<file path="src/rtl/gray_pkg.sv">
// gray_pkg: shared Gray/binary helpers, FSM state type and limits for gray_ptr_sync.
package gray_pkg;
   localparam int MIN_SYNC_STAGES = 2;
   localparam int GRAY_MAX_W = 32;
   typedef enum logic {INIT, RUN} state_e;
   // Zero-extended inputs convert correctly, so callers cast to and from their own width.
   function automatic logic [GRAY_MAX_W-1:0] gray2bin(input logic [GRAY_MAX_W-1:0] g);
      logic [GRAY_MAX_W-1:0] b;
      b[GRAY_MAX_W-1] = g[GRAY_MAX_W-1];
      for (int i = GRAY_MAX_W - 2; i >= 0; i--) b[i] = b[i+1] ^ g[i];
      return b;
   endfunction
   function automatic logic [GRAY_MAX_W-1:0] bin2gray(input logic [GRAY_MAX_W-1:0] b);
      return b ^ (b >> 1);
   endfunction
endpackage

</file>
<file path="src/rtl/gray_sync_chain.sv">
// gray_sync_chain: bare multi-flop synchronizer for a Gray-coded bus, no logic between stages.
module gray_sync_chain #(
   parameter int SIZE = 10,
   parameter int SYNC_STAGES = 2
) (
   input  logic            clk,
   input  logic            rst,
   input  logic [SIZE-1:0] d_i,
   output logic [SIZE-1:0] q_o
);
   logic [SIZE-1:0] sync_q [SYNC_STAGES];
   always_ff @(posedge clk) begin
      if (rst) begin
         for (int i = 0; i < SYNC_STAGES; i++) sync_q[i] <= '0;
      end else begin
         sync_q[0] <= d_i;
         for (int i = 1; i < SYNC_STAGES; i++) sync_q[i] <= sync_q[i-1];
      end
   end
   assign q_o = sync_q[SYNC_STAGES-1];
endmodule

</file>
<file path="src/rtl/gray_ptr_sync.sv">
// gray_ptr_sync: synchronizes a foreign-domain Gray pointer, converts it to binary,
// reports per-update delta and flags illegal multi-bit Gray transitions.
module gray_ptr_sync
   import gray_pkg::*;
#(
   parameter int SIZE = 10,
   parameter int SYNC_STAGES = 2
) (
   input  logic            clk,
   input  logic            rst,
   input  logic [SIZE-1:0] gray_in,
   input  logic            err_clr,
   output logic [SIZE-1:0] gray_out,
   output logic [SIZE-1:0] bin_out,
   output logic [SIZE-1:0] delta,
   output logic            changed,
   output logic            err
);
   localparam int STAGES = (SYNC_STAGES < MIN_SYNC_STAGES) ? MIN_SYNC_STAGES : SYNC_STAGES;
   localparam int CW = $clog2(STAGES + 1);
   state_e state_q, state_d;
   logic [CW-1:0] cnt_q, cnt_d;
   logic [SIZE-1:0] g_s, bin_s, x;
   logic [SIZE-1:0] gray_q, gray_d, bin_q, bin_d, delta_q, delta_d;
   logic changed_q, changed_d, err_q, err_d;
   gray_sync_chain #(.SIZE(SIZE), .SYNC_STAGES(STAGES)) u_sync (
      .clk (clk),
      .rst (rst),
      .d_i (gray_in),
      .q_o (g_s)
   );
   always_comb begin
      bin_s = SIZE'(gray2bin(GRAY_MAX_W'(g_s)));
      x = g_s ^ gray_q;
      state_d = state_q;
      cnt_d = cnt_q;
      gray_d = gray_q;
      bin_d = bin_q;
      delta_d = '0;
      changed_d = 1'b0;
      err_d = err_clr ? 1'b0 : err_q;
      if (state_q == INIT) begin
         // Wait for the chain to fill with post-reset samples; the priming load is not an update.
         cnt_d = cnt_q + 1'b1;
         if (cnt_q == CW'(STAGES)) begin
            state_d = RUN;
            gray_d = g_s;
            bin_d = bin_s;
         end
      end else if (x != '0) begin
         gray_d = g_s;
         bin_d = bin_s;
         delta_d = bin_s - bin_q;
         changed_d = 1'b1;
         err_d = ((x & (x - SIZE'(1))) != '0) ? 1'b1 : err_d;
      end
   end
   always_ff @(posedge clk) begin
      if (rst) begin
         state_q <= INIT;
         cnt_q <= '0;
         gray_q <= '0;
         bin_q <= '0;
         delta_q <= '0;
         changed_q <= 1'b0;
         err_q <= 1'b0;
      end else begin
         state_q <= state_d;
         cnt_q <= cnt_d;
         gray_q <= gray_d;
         bin_q <= bin_d;
         delta_q <= delta_d;
         changed_q <= changed_d;
         err_q <= err_d;
      end
   end
   assign gray_out = gray_q;
   assign bin_out = bin_q;
   assign delta = delta_q;
   assign changed = changed_q;
   assign err = err_q;
endmodule

</file>
<file path="config.mk">
export PLATFORM = asap7
export DESIGN_NAME = gray_ptr_sync
export DESIGN_NICKNAME = d
export VERILOG_FILES = /design/src/rtl/gray_pkg.sv /design/src/rtl/gray_sync_chain.sv /design/src/rtl/gray_ptr_sync.sv
export SDC_FILE = /design/constraint.sdc
export NUM_CORES = 1
export LEC_CHECK = 0
export ABC_AREA = 1
export BUFFER_PORTS_ARGS = -buffer_cell BUFx2_ASAP7_75t_R
export CORE_MARGIN = 0.5
export CORE_UTILIZATION = 58
export CORNER = WC
export DETAILED_ROUTE_END_ITERATION = 16
export GPL_TIMING_DRIVEN = 0
export PLACE_DENSITY = 0.81
export SETUP_SLACK_MARGIN = 30.0
export SYNTH_ARGS = -nofsm -noshare
export SYNTH_HDL_FRONTEND = slang
export SYNTH_SLANG_ARGS = --single-unit
</file>
<file path="constraint.sdc">
# times in ps, capacitances in fF
create_clock -name clk -period 960 [get_ports clk]
set_input_delay 96 -clock clk [delete_from_list [all_inputs] [get_ports clk]]
set_output_delay 96 -clock clk [all_outputs]
set_load 0.5 [all_outputs]
</file>
==> results of run 1 <==
state kept, by name, summed over array words and instances, names as in the netlist:
name           cells
bin_out            9
changed            1
cnt_q              2
delta             10
err                1
gray_out          10
state_q            1
u_sync.sync_q     20
per-layer routing:
metal  wire length [um]  vias to the layer above  global-route usage [%]  part of all wire (%)
M4                   49                       24                    2.77                   7.5
M7                    0                        -                       0                     0
M1                    -                     1239                       -                     -
M2                  253                     1565                    19.4                    39
M6                    0                        0                       0                     0
M3                  335                      120                    19.1                    51
M5                   15                        0                    2.14                   2.3
area by class of cell:
type                    count  area (um^2)  share of cell area (%)
multi-input cells         227         24.5                    48.9
flip-flops and latches     54         15.7                    31.3
repair buffers             44         3.21                    6.39
inverters                  59         2.62                    5.22
well taps                  64         1.87                    3.72
plain buffers              18         1.69                    3.37
clock buffers               6        0.481                   0.958
clock inverters             1       0.0729                   0.145
cells in the final DEF (no fill, tap or decap), types with 2 or more instances in the layout:
| cell type | n |
|---|---|
| AND3x1_ASAP7_75t_R | 12 |
| AO221x1_ASAP7_75t_R | 2 |
| NOR2x2_ASAP7_75t_R | 5 |
| AO21x1_ASAP7_75t_R | 12 |
| XOR2x2_ASAP7_75t_R | 9 |
| OR3x1_ASAP7_75t_R | 2 |
| OAI21x1_ASAP7_75t_R | 30 |
| AND2x2_ASAP7_75t_R | 21 |
| OA21x2_ASAP7_75t_R | 32 |
| NOR3x1_ASAP7_75t_R | 2 |
| NOR2x1_ASAP7_75t_R | 28 |
| NAND2x1_ASAP7_75t_R | 16 |
| XNOR2x2_ASAP7_75t_R | 7 |
| INVx2_ASAP7_75t_R | 3 |
| BUFx6f_ASAP7_75t_R | 5 |
| OR2x2_ASAP7_75t_R | 3 |
| BUFx2_ASAP7_75t_R | 61 |
| NAND3x1_ASAP7_75t_R | 2 |
| INVx1_ASAP7_75t_R | 56 |
| AOI21x1_ASAP7_75t_R | 39 |
| DFFHQNx1_ASAP7_75t_R | 54 |
cell families (layout without fill, tap and decap cells):
logic type / after synthesis / after routing / share of synthesized area (%)
AOI/OAI and AO/OA: 117 / 117 / 28.9
xor gates and xnor gates: 16 / 16 / 5.75
adders and majority gates: 2 / 2 / 0.752
buffers and inverters: 77 / 128 / 9.68
DFF: 54 / 54 / 35.3
and+or+nand+nor: 92 / 92 / 19.6
where the power goes:
part	internal [mW]	switching, mW
Clock	0.00609	0.0159
Sequential	0.0610	0.00371
Combinational	0.0317	0.0346
synth_stat cells, drive strengths merged, types with 2 or more instances:
| master | n |
|---|---|
| OA21 | 32 |
| INV | 59 |
| AND2 | 21 |
| OAI21 | 30 |
| AOI21 | 39 |
| NAND2 | 16 |
| NAND3 | 2 |
| BUF | 18 |
| NOR3 | 2 |
| AND3 | 13 |
| OR3 | 2 |
| AO221 | 2 |
| DFFHQN | 54 |
| NOR2 | 33 |
| OR2 | 3 |
| XNOR2 | 7 |
| AO21 | 12 |
| XOR2 | 9 |
stage by stage:
stage / total power [mW] / utilization [%] / setup slack (ps)
after detailed placement: 0.134 / 66.1 / 130
after floorplan: 0.123 / - / 182
after global routing: 0.159 / 66.9 / 80.5
final: 0.154 / 66.9 / 124
after CTS: 0.154 / 66.9 / 117
after global placement: 0.133 / 66.1 / 145
critical path: stages, from the launching register on:
cell,delay (ps)
DFFHQNx1_ASAP7_75t_R,95
BUFx6f_ASAP7_75t_R,38
XOR2x2_ASAP7_75t_R,69
NAND2x1_ASAP7_75t_R,33
AOI21x1_ASAP7_75t_R,39
OAI21x1_ASAP7_75t_R,34
AOI21x1_ASAP7_75t_R,40
OAI21x1_ASAP7_75t_R,31
AOI21x1_ASAP7_75t_R,46
NOR3x1_ASAP7_75t_R,59
NOR3x1_ASAP7_75t_R,32
OAI21x1_ASAP7_75t_R,26
INVx1_ASAP7_75t_R,29
FAx1_ASAP7_75t_R,31
INVx1_ASAP7_75t_R,39
NOR2x2_ASAP7_75t_R,25
INVx2_ASAP7_75t_R,16
AND3x4_ASAP7_75t_R,38
NOR2x2_ASAP7_75t_R,21
AOI21x1_ASAP7_75t_R,30
OAI21x1_ASAP7_75t_R,21
AOI21x1_ASAP7_75t_R,22
worst paths after layout:
kind,startpoint,endpoint,cells after the start
worst max-delay path,u_sync.sync_q[0][19],delta[8],21
worst min-delay path,gray_in[7],u_sync.sync_q[0][7],2
worst max register to register,u_sync.sync_q[0][19],delta[8],21
worst min register to register,u_sync.sync_q[0][4],u_sync.sync_q[0][14],1
==> run_summary.xml, run 1 <==
<?xml version="1.0" encoding="UTF-8"?>
<metrics>
  <group name="routing">
    <metric name="avgViaCountPerCell" unit="">6.23</metric>
    <metric name="drt-pass1-iter-count" unit="">3</metric>
    <metric name="finalWirelength" unit="um">654</metric>
    <metric name="vias" unit="">2948</metric>
    <metric name="drt_iter0_drcs" unit="">46</metric>
    <metric name="avgRoutedWirePerCell" unit="um">1.38</metric>
    <metric name="remaining_drc_errors" unit="">0</metric>
    <metric name="antenna_violating_nets_post_route" unit="">0</metric>
  </group>
  <group name="sta">
    <metric name="finalSetupViolations" unit="">0</metric>
    <metric name="fin_crit" unit="ps">836</metric>
    <metric name="maxSlewViolCount" unit="">0</metric>
    <metric name="peak_clock_frequency_supported_by_timing" unit="MHz">1200</metric>
    <metric name="report.final.hold_viol_count" unit="">0</metric>
    <metric name="summed_negative_setup_slack_over_all_endpoints" unit="ps">0</metric>
    <metric name="min_period_over_period" unit="%">87.1</metric>
    <metric name="hold_slack_final" unit="ps">26.0</metric>
    <metric name="clock_skew" unit="ps">11.5</metric>
    <metric name="grt_setup_unrepaired" unit="">false</metric>
    <metric name="max_slew.worst_pin.slew" unit="ps">99.2</metric>
    <metric name="maxSlewHeadroom" unit="%">69.0</metric>
  </group>
  <group name="worst_setup_path">
    <metric name="worstPathRequired" unit="ps">1028</metric>
    <metric name="setup.worst_path.class" unit="">flip-flop to flip-flop</metric>
    <metric name="crit_path_max_fanout" unit="">7</metric>
    <metric name="startpoint_type" unit="">flip-flop</metric>
    <metric name="worst_ep_arrival_time" unit="ps">904</metric>
    <metric name="regToRegSetupSlack" unit="ps">124</metric>
    <metric name="endpoint_kind_of_the_worst_setup_timing_path" unit="">flip-flop</metric>
  </group>
  <group name="synth">
    <metric name="synthesis.area_per_instance" unit="um^2">0.125</metric>
    <metric name="synth.largest_area_cell" unit="">DFFHQNx1_ASAP7_75t_R</metric>
    <metric name="synthesis.instances" unit="">358</metric>
    <metric name="ys_ff_latch" unit="">54</metric>
    <metric name="yosysTopAreaCellShare" unit="%">35.3</metric>
    <metric name="synthesis.yosys.warnings" unit="">1</metric>
    <metric name="postSynthNetCount" unit="">372</metric>
    <metric name="synth_ff_type" unit="">DFFHQNx1_ASAP7_75t_R</metric>
    <metric name="post_synth_instance_area" unit="um^2">44.6</metric>
    <metric name="synth_cell_type_count" unit="">27</metric>
    <metric name="seq_area_frac_synth" unit="%">35.3</metric>
    <metric name="postSynth.asyncResetShare" unit="%">0</metric>
    <metric name="post_synth_main_area_contributors" unit="">DFFHQNx1_ASAP7_75t_R (35%), AOI21x1_ASAP7_75t_R (10%), OAI21x1_ASAP7_75t_R (7.8%), OA21x2_ASAP7_75t_R (7.3%), INVx1_ASAP7_75t_R (5.5%)</metric>
  </group>
  <group name="placement">
    <metric name="port-buffer-count" unit="">44</metric>
    <metric name="finalWeightedCongestion" unit="">0.532</metric>
    <metric name="dp.final_hpwl" unit="um">551</metric>
    <metric name="placement.cell_area" unit="um^2">49.7</metric>
    <metric name="post-place-cells" unit="">466</metric>
  </group>
  <group name="cts">
    <metric name="clk_latency" unit="ps">88</metric>
    <metric name="number_of_buffers_on_the_longest_clock_path" unit="">2</metric>
    <metric name="numCtsBuffers" unit="">5</metric>
    <metric name="clock_tree_from_tritoncts" unit="">done</metric>
    <metric name="ctsHtreeMaxLevel" unit="">2</metric>
    <metric name="holdBufCountCts" unit="">0</metric>
    <metric name="clk_pin_slew_worst_paths" unit="ps">71</metric>
    <metric name="post_cts_resized" unit="">0</metric>
    <metric name="numClockSinks" unit="">54</metric>
    <metric name="cts-root-buf" unit="">BUFx2_ASAP7_75t_R</metric>
    <metric name="postCtsSetupBuffers" unit="">0</metric>
  </group>
  <group name="final_layout">
    <metric name="layout-drive-gt1-share" unit="%">37.2</metric>
    <metric name="fill_cells" unit="">409</metric>
    <metric name="finalInstanceArea" unit="um^2">50.2</metric>
    <metric name="area_overhead_of_the_layout_relative_to_synthesis" unit="%">12.6</metric>
    <metric name="nets" unit="">423</metric>
    <metric name="final_cell_count_no_fill" unit="">473</metric>
    <metric name="antenna_cells_inserted" unit="">0</metric>
  </group>
  <group name="flow_run">
    <metric name="drv.max_cap_violation_count" unit="">0</metric>
  </group>
  <group name="die">
    <metric name="die_height" unit="um">9.77</metric>
    <metric name="area_inside_the_core_boundary" unit="um^2">75.1</metric>
    <metric name="fp-row-count" unit="">32</metric>
    <metric name="ios" unit="">45</metric>
    <metric name="initial_core_util" unit="%">59.4</metric>
    <metric name="die_area" unit="um^2">95.4</metric>
    <metric name="die_w" unit="um">9.77</metric>
  </group>
  <group name="power_and_ir_drop">
    <metric name="p_leak" unit="nW">597</metric>
    <metric name="vdd.ir_drop.worst" unit="V">0.000758</metric>
    <metric name="p_per_area" unit="nW/um^2">3060</metric>
  </group>
  <group name="grt">
    <metric name="grt_pass1_wl" unit="mm">1.14</metric>
    <metric name="gr-total-overflow" unit="">0</metric>
    <metric name="grt_util_overall" unit="%">8.95</metric>
    <metric name="via_count_of_the_first_global_routing_pass" unit="">2854</metric>
    <metric name="pin_count_of_the_biggest_net_entering_global_routing" unit="">16</metric>
  </group>
  <group name="outcome">
    <metric name="outcome" unit="">finished, final reports clean</metric>
  </group>
  <group name="min_path">
    <metric name="holdCritPathClass" unit="">input port to flip-flop</metric>
  </group>
</metrics>
No activity file was read; power rests on OpenSTA's default activity.
==> inputs of run 2 (changes only) <==
- CAP_MARGIN: default -> 5
- GPL_ROUTABILITY_DRIVEN: default -> 0
- clock period: 960 -> 841 ps (I/O delays scaled with it)
==> run 2 against run 1 <==
Net effect:
- first-iteration DRC count decreased by 11%
- setup slack lost 73 ps
- clock skew up 0.29 ps
- non-clock buffer count increased by 20
- final area grew 3.3%
- utilization rose by 2.2 points
- sequential share of layout area shrank 0.99 points
- cell count rose by 4.2%
- combinational power is 19% higher
==> run_summary.xml, run 2 (synthesized netlist as in run 1, its figures left out) <==
<?xml version="1.0" encoding="UTF-8"?>
<metrics>
  <group name="placement">
    <metric name="dp.final_hpwl" unit="um">551</metric>
    <metric name="port-buffer-count" unit="">44</metric>
    <metric name="post-place-cells" unit="">466</metric>
  </group>
  <group name="cts">
    <metric name="cts-root-buf" unit="">BUFx2_ASAP7_75t_R</metric>
    <metric name="numClockSinks" unit="">54</metric>
    <metric name="clk_pin_slew_worst_paths" unit="ps">71</metric>
    <metric name="numCtsBuffers" unit="">5</metric>
    <metric name="number_of_buffers_on_the_longest_clock_path" unit="">2</metric>
    <metric name="clock_tree_from_tritoncts" unit="">done</metric>
    <metric name="clk_latency" unit="ps">88</metric>
    <metric name="holdBufCountCts" unit="">0</metric>
    <metric name="ctsHtreeMaxLevel" unit="">2</metric>
  </group>
  <group name="routing">
    <metric name="drt_iter0_drcs" unit="">41</metric>
    <metric name="vias" unit="">3049</metric>
    <metric name="avgRoutedWirePerCell" unit="um">1.37</metric>
    <metric name="wl_m2" unit="um">254</metric>
    <metric name="remaining_drc_errors" unit="">0</metric>
    <metric name="routed-wl-m4" unit="um">53</metric>
    <metric name="avgViaCountPerCell" unit="">6.18</metric>
    <metric name="finalWirelength" unit="um">675</metric>
    <metric name="antenna_violating_nets_post_route" unit="">0</metric>
    <metric name="route.m3.wl" unit="um">352</metric>
    <metric name="drt-pass1-iter-count" unit="">3</metric>
  </group>
  <group name="worst_setup_path">
    <metric name="worstPathRequired" unit="ps">907</metric>
    <metric name="cp-startpoint" unit="">u_sync.sync_q[0][18]</metric>
    <metric name="endpoint_kind_of_the_worst_setup_timing_path" unit="">flip-flop</metric>
    <metric name="setup.worst_path.class" unit="">flip-flop to flip-flop</metric>
    <metric name="startpoint_type" unit="">flip-flop</metric>
    <metric name="rr_startpoint" unit="">u_sync.sync_q[0][18]</metric>
    <metric name="crit_path_max_fanout" unit="">7</metric>
    <metric name="worst_ep_arrival_time" unit="ps">857</metric>
  </group>
  <group name="grt">
    <metric name="gr-total-overflow" unit="">0</metric>
    <metric name="via_count_of_the_first_global_routing_pass" unit="">2872</metric>
    <metric name="pin_count_of_the_biggest_net_entering_global_routing" unit="">16</metric>
    <metric name="grt_pass1_wl" unit="mm">1.14</metric>
    <metric name="grt_util_overall" unit="%">8.97</metric>
  </group>
  <group name="sta">
    <metric name="maxSlewHeadroom" unit="%">69.3</metric>
    <metric name="fin_crit" unit="ps">790</metric>
    <metric name="maxSlewViolCount" unit="">0</metric>
    <metric name="peak_clock_frequency_supported_by_timing" unit="MHz">1270</metric>
    <metric name="grt_setup_unrepaired" unit="">true</metric>
    <metric name="finalSetupViolations" unit="">0</metric>
    <metric name="max_slew.worst_pin.slew" unit="ps">98.4</metric>
    <metric name="clock_skew" unit="ps">11.8</metric>
    <metric name="report.final.hold_viol_count" unit="">0</metric>
    <metric name="min_period_over_period" unit="%">94.0</metric>
    <metric name="summed_negative_setup_slack_over_all_endpoints" unit="ps">0</metric>
  </group>
  <group name="outcome">
    <metric name="outcome" unit="">finished, final reports clean</metric>
  </group>
  <group name="power_and_ir_drop">
    <metric name="clockPowerShare" unit="%">14.0</metric>
    <metric name="share_comb_of_total_power" unit="%">44.6</metric>
    <metric name="seq_power_share" unit="%">41.4</metric>
    <metric name="cellInternalPower" unit="mW">0.115</metric>
    <metric name="p_per_area" unit="nW/um^2">3450</metric>
    <metric name="switching_power" unit="mW">0.0627</metric>
    <metric name="p_leak" unit="nW">626</metric>
    <metric name="vdd.ir_drop.worst" unit="V">0.000869</metric>
    <metric name="power.share.switching" unit="%">35.1</metric>
  </group>
  <group name="die">
    <metric name="area_inside_the_core_boundary" unit="um^2">75.1</metric>
    <metric name="die_height" unit="um">9.77</metric>
    <metric name="die_area" unit="um^2">95.4</metric>
    <metric name="ios" unit="">45</metric>
    <metric name="initial_core_util" unit="%">59.4</metric>
    <metric name="fp-row-count" unit="">32</metric>
    <metric name="die_w" unit="um">9.77</metric>
  </group>
  <group name="final_layout">
    <metric name="area_overhead_of_the_layout_relative_to_synthesis" unit="%">16.3</metric>
    <metric name="final_cell_count_no_fill" unit="">493</metric>
    <metric name="layout_commonest_cell" unit="">BUFx2_ASAP7_75t_R</metric>
    <metric name="most-common-layout-cells" unit="">BUFx2_ASAP7_75t_R (78), INVx1_ASAP7_75t_R (55), DFFHQNx1_ASAP7_75t_R (54)</metric>
    <metric name="layout-drive-gt1-share" unit="%">40.8</metric>
    <metric name="seq_area" unit="um^2">15.7</metric>
    <metric name="regMostFlops" unit="">u_sync.sync_q</metric>
    <metric name="nets" unit="">443</metric>
    <metric name="antenna_cells_inserted" unit="">0</metric>
    <metric name="multi_input_comb_area" unit="um^2">24.7</metric>
    <metric name="largest_register_ffs" unit="">20</metric>
    <metric name="fill_cells" unit="">397</metric>
  </group>
  <group name="min_path">
    <metric name="hold_path_startpoint" unit="">gray_in[7]</metric>
    <metric name="holdCritPathClass" unit="">input port to flip-flop</metric>
  </group>
  <group name="flow_run">
    <metric name="drv.max_cap_violation_count" unit="">0</metric>
  </group>
</metrics>
-- run 2: cell count changes in the layout (fill, tap and decap cells not counted), sizes merged --
cell,delta
BUF,+20
-- run 2: layer usage --
layer	GRT usage [%]	part of all wire, %
M3	19.1	52
M4	2.81	7.9
M6	0	0
M5	2.14	2.2
M7	0	0
M2	19.4	38
-- run 2: area by class of cell --
class | count | share of cell area [%]
timing repair buffer | 64 | 9.08
sequential | 54 | 30.4
inverter | 59 | 5.09
multi-input combinational | 227 | 47.5
buffer | 18 | 3.26
clock buffer | 6 | 0.928
tap | 64 | 3.60
clock inverter | 1 | 0.141
-- run 2: what timing repair did --
action	in CTS	in global routing
gates resized for setup	2	1
setup buffers	7	13
setup endpoints to repair	3	3
pin swaps	7	14
-- run 2: critical path, stage by stage (launching register included) --
cell and delay (ps):
DFFHQNx1_ASAP7_75t_R 94, BUFx6f_ASAP7_75t_R 37, XOR2x2_ASAP7_75t_R 58, NAND2x2_ASAP7_75t_R 34
AOI21x1_ASAP7_75t_R 26, OAI21x1_ASAP7_75t_R 41, AOI21x1_ASAP7_75t_R 37, OAI21x1_ASAP7_75t_R 35
AOI21x1_ASAP7_75t_R 40, NOR3x1_ASAP7_75t_R 37, NOR3x1_ASAP7_75t_R 31, OAI21x1_ASAP7_75t_R 33
INVx2_ASAP7_75t_R 20, FAx1_ASAP7_75t_R 33, INVx1_ASAP7_75t_R 37, NOR2x2_ASAP7_75t_R 21
INVx2_ASAP7_75t_R 14, AND3x4_ASAP7_75t_R 37, NOR2x2_ASAP7_75t_R 23, AOI21x1_ASAP7_75t_R 23
OR2x2_ASAP7_75t_R 39, AOI21x1_ASAP7_75t_R 17
-- run 2: power by group through the flow --
stage	clock network (mW)	logic (mW)	registers, mW
after floorplan	0	0.0642	0.0761
after global placement	0	0.0750	0.0764
after detailed placement	0	0.0762	0.0766
after CTS	0.0253	0.0775	0.0741
after global routing	0.0267	0.0838	0.0745
final	0.0250	0.0796	0.0740
-- run 2: final timing paths --
path                                        endpoint  slack [ps]  depth (start not counted)
worst max-delay path                        delta[6]          51                         21
worst min-delay path             u_sync.sync_q[0][7]          14                          2
worst max register to register              delta[6]          51                         21
worst min register to register  u_sync.sync_q[0][14]          63                          1
-- run 2: stage by stage --
stage / hold WS [ps] / total power, mW / setup WS, ps / util, % / area, um^2
2_1_floorplan: 71.7 / 0.140 / 62.9 / - / 44.6
3_3_place_gp: 71.8 / 0.151 / 26.2 / 66.1 / 49.7
3_5_place_dp: 72.3 / 0.153 / 10.6 / 66.1 / 49.7
4_1_cts: 13.4 / 0.177 / 32.0 / 67.7 / 50.9
5_1_grt: 6.58 / 0.185 / 18.4 / 69.0 / 51.9
6_report: 14.1 / 0.179 / 50.6 / 69.0 / 51.9
==> inputs of run 3 (changes only) <==
- ABC_AREA: 1 -> default
- PLACE_DENSITY: 0.81 -> 0.82
==> run 3 against run 2 <==
Net effect:
- total power up 34%
- clock skew down 0.49 ps
- first-iteration DRC count down 22%
- global-route usage down 0.30 points
- highest routed layer unchanged
- clock power up 68%
- final area down 6.6%
- non-clock buffer count down 5
- via count down 16%
- die area down 5.2%
- largest power group unchanged
==> run_summary.xml, run 3 <==
<?xml version="1.0" encoding="UTF-8"?>
<metrics>
  <group name="outcome">
    <metric name="outcome" unit="">finished, final reports clean</metric>
  </group>
  <group name="synth">
    <metric name="yosysTopAreaCellShare" unit="%">37.5</metric>
    <metric name="synthesis.yosys.warnings" unit="">1</metric>
    <metric name="post_synth_main_area_contributors" unit="">DFFHQNx1_ASAP7_75t_R (37%), XNOR2x2_ASAP7_75t_R (13%), OA211x2_ASAP7_75t_R (5.3%), NAND2x1_ASAP7_75t_R (5.2%), BUFx2_ASAP7_75t_R (4.9%)</metric>
    <metric name="yosys.cell_count.top_type" unit="">DFFHQNx1_ASAP7_75t_R</metric>
    <metric name="synth_top_cells_by_count" unit="">DFFHQNx1_ASAP7_75t_R (54), INVx1_ASAP7_75t_R (38), XNOR2x2_ASAP7_75t_R (33)</metric>
    <metric name="ys_ff_latch" unit="">54</metric>
    <metric name="post_synth_instance_area" unit="um^2">42.0</metric>
    <metric name="synthesis.instances" unit="">319</metric>
    <metric name="postSynthNetCount" unit="">333</metric>
    <metric name="seq_area_frac_synth" unit="%">37.5</metric>
    <metric name="synth_ff_type" unit="">DFFHQNx1_ASAP7_75t_R</metric>
    <metric name="synthesis.area_per_instance" unit="um^2">0.132</metric>
    <metric name="synth_cell_type_count" unit="">32</metric>
    <metric name="synth.largest_area_cell" unit="">DFFHQNx1_ASAP7_75t_R</metric>
    <metric name="postSynth.asyncResetShare" unit="%">0</metric>
  </group>
  <group name="cts">
    <metric name="cts-root-buf" unit="">BUFx2_ASAP7_75t_R</metric>
    <metric name="clock_tree_from_tritoncts" unit="">done</metric>
    <metric name="clk_pin_slew_worst_paths" unit="ps">76</metric>
    <metric name="ctsHtreeMaxLevel" unit="">2</metric>
    <metric name="number_of_buffers_on_the_longest_clock_path" unit="">2</metric>
    <metric name="numClockSinks" unit="">54</metric>
    <metric name="post_cts_resized" unit="">0</metric>
    <metric name="clk_latency" unit="ps">88</metric>
    <metric name="numCtsBuffers" unit="">5</metric>
  </group>
  <group name="grt">
    <metric name="grt.m3_usage" unit="%">19.5</metric>
    <metric name="pin_count_of_the_biggest_net_entering_global_routing" unit="">17</metric>
    <metric name="grtUsagem2" unit="%">17.7</metric>
    <metric name="top_usage_layer" unit="">M3</metric>
    <metric name="grt_pass1_wl" unit="um">998</metric>
    <metric name="grt_util_overall" unit="%">8.67</metric>
    <metric name="via_count_of_the_first_global_routing_pass" unit="">2422</metric>
    <metric name="global_route.usage.m4" unit="%">2.07</metric>
    <metric name="gr-total-overflow" unit="">0</metric>
  </group>
  <group name="final_layout">
    <metric name="layout_commonest_cell" unit="">BUFx2_ASAP7_75t_R</metric>
    <metric name="layout-drive-gt1-share" unit="%">49.7</metric>
    <metric name="most-common-layout-cells" unit="">BUFx2_ASAP7_75t_R (79), DFFHQNx1_ASAP7_75t_R (54), INVx1_ASAP7_75t_R (38)</metric>
    <metric name="largest_register_ffs" unit="">20</metric>
    <metric name="regMostFlops" unit="">u_sync.sync_q</metric>
    <metric name="antenna_cells_inserted" unit="">0</metric>
    <metric name="area_overhead_of_the_layout_relative_to_synthesis" unit="%">15.2</metric>
    <metric name="nets" unit="">386</metric>
  </group>
  <group name="routing">
    <metric name="vias" unit="">2551</metric>
    <metric name="drt_iter0_drcs" unit="">32</metric>
    <metric name="avgRoutedWirePerCell" unit="um">1.35</metric>
    <metric name="remaining_drc_errors" unit="">0</metric>
    <metric name="finalWirelength" unit="um">586</metric>
    <metric name="avgViaCountPerCell" unit="">5.88</metric>
    <metric name="drt-pass1-iter-count" unit="">4</metric>
    <metric name="antenna_violating_nets_post_route" unit="">0</metric>
  </group>
  <group name="min_path">
    <metric name="hold_path_startpoint" unit="">gray_in[4]</metric>
    <metric name="holdCritPathClass" unit="">input port to flip-flop</metric>
  </group>
  <group name="flow_run">
    <metric name="drv.max_cap_violation_count" unit="">0</metric>
  </group>
  <group name="sta">
    <metric name="fin_crit" unit="ps">754</metric>
    <metric name="report.final.hold_viol_count" unit="">0</metric>
    <metric name="summed_negative_setup_slack_over_all_endpoints" unit="ps">0</metric>
    <metric name="finalSetupViolations" unit="">0</metric>
    <metric name="maxSlewHeadroom" unit="%">47.5</metric>
    <metric name="min_period_over_period" unit="%">89.6</metric>
    <metric name="max_slew.worst_pin.slew" unit="ps">168</metric>
    <metric name="maxSlewViolCount" unit="">0</metric>
    <metric name="peak_clock_frequency_supported_by_timing" unit="MHz">1330</metric>
    <metric name="clock_skew" unit="ps">11.3</metric>
    <metric name="grt_setup_unrepaired" unit="">false</metric>
  </group>
  <group name="worst_setup_path">
    <metric name="worstPathCellList" unit="">XOR2x2 -&gt; XNOR2x2 -&gt; XNOR2x2 -&gt; XNOR2x1 -&gt; NOR2x1 -&gt; FAx1 -&gt; AND2x2 -&gt; MAJx2 -&gt; AOI211x1 -&gt; OA31x2 -&gt; XNOR2x1 -&gt; AND2x4</metric>
    <metric name="cp-endpoint" unit="">delta[8]</metric>
    <metric name="rr_startpoint" unit="">u_sync.sync_q[0][17]</metric>
    <metric name="worstPathRequired" unit="ps">908</metric>
    <metric name="crit_path_max_fanout" unit="">9</metric>
    <metric name="cp-startpoint" unit="">u_sync.sync_q[0][17]</metric>
    <metric name="worst_r2r_path_depth" unit="">12</metric>
    <metric name="setup.worst_path.class" unit="">flip-flop to flip-flop</metric>
    <metric name="endpoint_kind_of_the_worst_setup_timing_path" unit="">flip-flop</metric>
    <metric name="rr_endpoint" unit="">delta[8]</metric>
    <metric name="regToRegSetupSlack" unit="ps">87</metric>
    <metric name="worst_ep_arrival_time" unit="ps">821</metric>
    <metric name="worst_path_largest_cell_delay" unit="ps">126</metric>
    <metric name="startpoint_type" unit="">flip-flop</metric>
    <metric name="critical-path-slowest-cell" unit="">DFFHQNx1_ASAP7_75t_R</metric>
  </group>
  <group name="placement">
    <metric name="dp.final_hpwl" unit="um">478</metric>
    <metric name="port-buffer-count" unit="">43</metric>
  </group>
  <group name="die">
    <metric name="initial_core_util" unit="%">59.6</metric>
    <metric name="area_inside_the_core_boundary" unit="um^2">70.5</metric>
    <metric name="die_area" unit="um^2">90.5</metric>
    <metric name="fp-row-count" unit="">31</metric>
    <metric name="ios" unit="">45</metric>
    <metric name="die_w" unit="um">9.51</metric>
    <metric name="die_height" unit="um">9.51</metric>
  </group>
  <group name="power_and_ir_drop">
    <metric name="p_total" unit="mW">0.240</metric>
    <metric name="vdd.ir_drop.worst" unit="V">0.00122</metric>
    <metric name="power.share.switching" unit="%">32.1</metric>
    <metric name="clockPowerShare" unit="%">17.6</metric>
    <metric name="share_comb_of_total_power" unit="%">48.0</metric>
    <metric name="p_per_area" unit="nW/um^2">4950</metric>
    <metric name="seq_power_share" unit="%">34.5</metric>
    <metric name="switching_power" unit="mW">0.0770</metric>
    <metric name="p_leak" unit="nW">600</metric>
    <metric name="cellInternalPower" unit="mW">0.162</metric>
  </group>
</metrics>
==> run 3: cell count changes after synthesis, sizes merged, moves of 4 or more <==
cell and change:
XNOR2 +31, OA21 -25, OAI21 -22, OR2 +5
NOR2 -11, BUF +13, INV -20, XOR2 -7
MAJ +4, AOI21 -35, AND3 -5, OA211 +18
NAND2 +9
==> run 3: cell type report <==
| type | count | area (um^2) |
|---|---|---|
| fill | 367 | 22.1 |
| sequential | 54 | 15.7 |
| buffer | 31 | 2.30 |
| clock buffer | 7 | 1.24 |
| multi-input combinational | 195 | 22.3 |
| timing repair buffer | 46 | 3.35 |
| tap | 62 | 1.81 |
| inverter | 39 | 1.72 |
==> run 3: worst min path at each step <==
| stage | endpoint | slack, ps | cells after the start |
|---|---|---|---|
| 5_1_grt | u_sync.sync_q[0][4] | 1 | 2 |
| 6_report | u_sync.sync_q[0][4] | 10 | 2 |
| 3_3_place_gp | u_sync.sync_q[0][16] | 72 | 1 |
| 4_1_cts | u_sync.sync_q[0][4] | 8 | 2 |
| 3_5_place_dp | u_sync.sync_q[0][10] | 72 | 1 |
| 2_1_floorplan | u_sync.sync_q[0][10] | 72 | 1 |
==> run 3: power by group through the flow <==
stage | logic, mW | registers [mW] | clock network [mW]
after floorplan | 0.0981 | 0.0845 | 0
after global placement | 0.113 | 0.0851 | 0
after detailed placement | 0.115 | 0.0853 | 0
after CTS | 0.115 | 0.0827 | 0.0424
after global routing | 0.121 | 0.0835 | 0.0439
final | 0.115 | 0.0827 | 0.0421
==> run 3: kinds of logic (layout without fill, tap and decap cells) <==
kind of cell,after synthesis,after routing,synth area share (%)
xor+xnor,40,40,15.4
flops,54,54,37.5
fa+ha+maj,6,6,2.05
simple gates,91,91,19.4
buf+inv,70,123,9.57
compound gates,58,58,16.1
==> run 3: metrics by stage <==
| step | util [%] | cell area, um^2 | setup WS (ps) | hold WS, ps | instances |
|---|---|---|---|---|---|
| 5_1_grt | 68.7 | 48.4 | 60.9 | 1.15 | 434 |
| 3_5_place_dp | 66.6 | 47.0 | 71.4 | 72.1 | 424 |
| 6_report | 68.7 | 48.4 | 87.1 | 9.57 | 434 |
| 3_3_place_gp | 66.6 | 47.0 | 75.9 | 71.9 | 424 |
| 4_1_cts | 68.4 | 48.2 | 57.4 | 8.15 | 431 |
| 2_1_floorplan | - | 42.0 | 117 | 71.7 | 319 |
==> run 3: timing repair <==
action / in CTS / in global routing
hold buffers: 0 / 0
setup endpoints to repair: 0 / 1
setup buffers: 0 / 3
endpoints found under the hold margin: 0 / 0
==> run 3: routing by layer <==
| metal | share of wire (%) | wire, um |
|---|---|---|
| M6 | 0 | 0 |
| M2 | 37 | 218 |
| M3 | 53 | 312 |
| M7 | 0 | 0 |
| M4 | 6.3 | 37 |
| M5 | 3.1 | 18 |
==> run 3: critical path, delay by kind of cell, from the launching register on <==
family                     cells  cell delay, ps
DFF                            1             126
AOI/OAI and AO/OA              2              98
and+or+nand+nor                3             106
xor gates and xnor gates       5             307
adders and majority gates      2              92
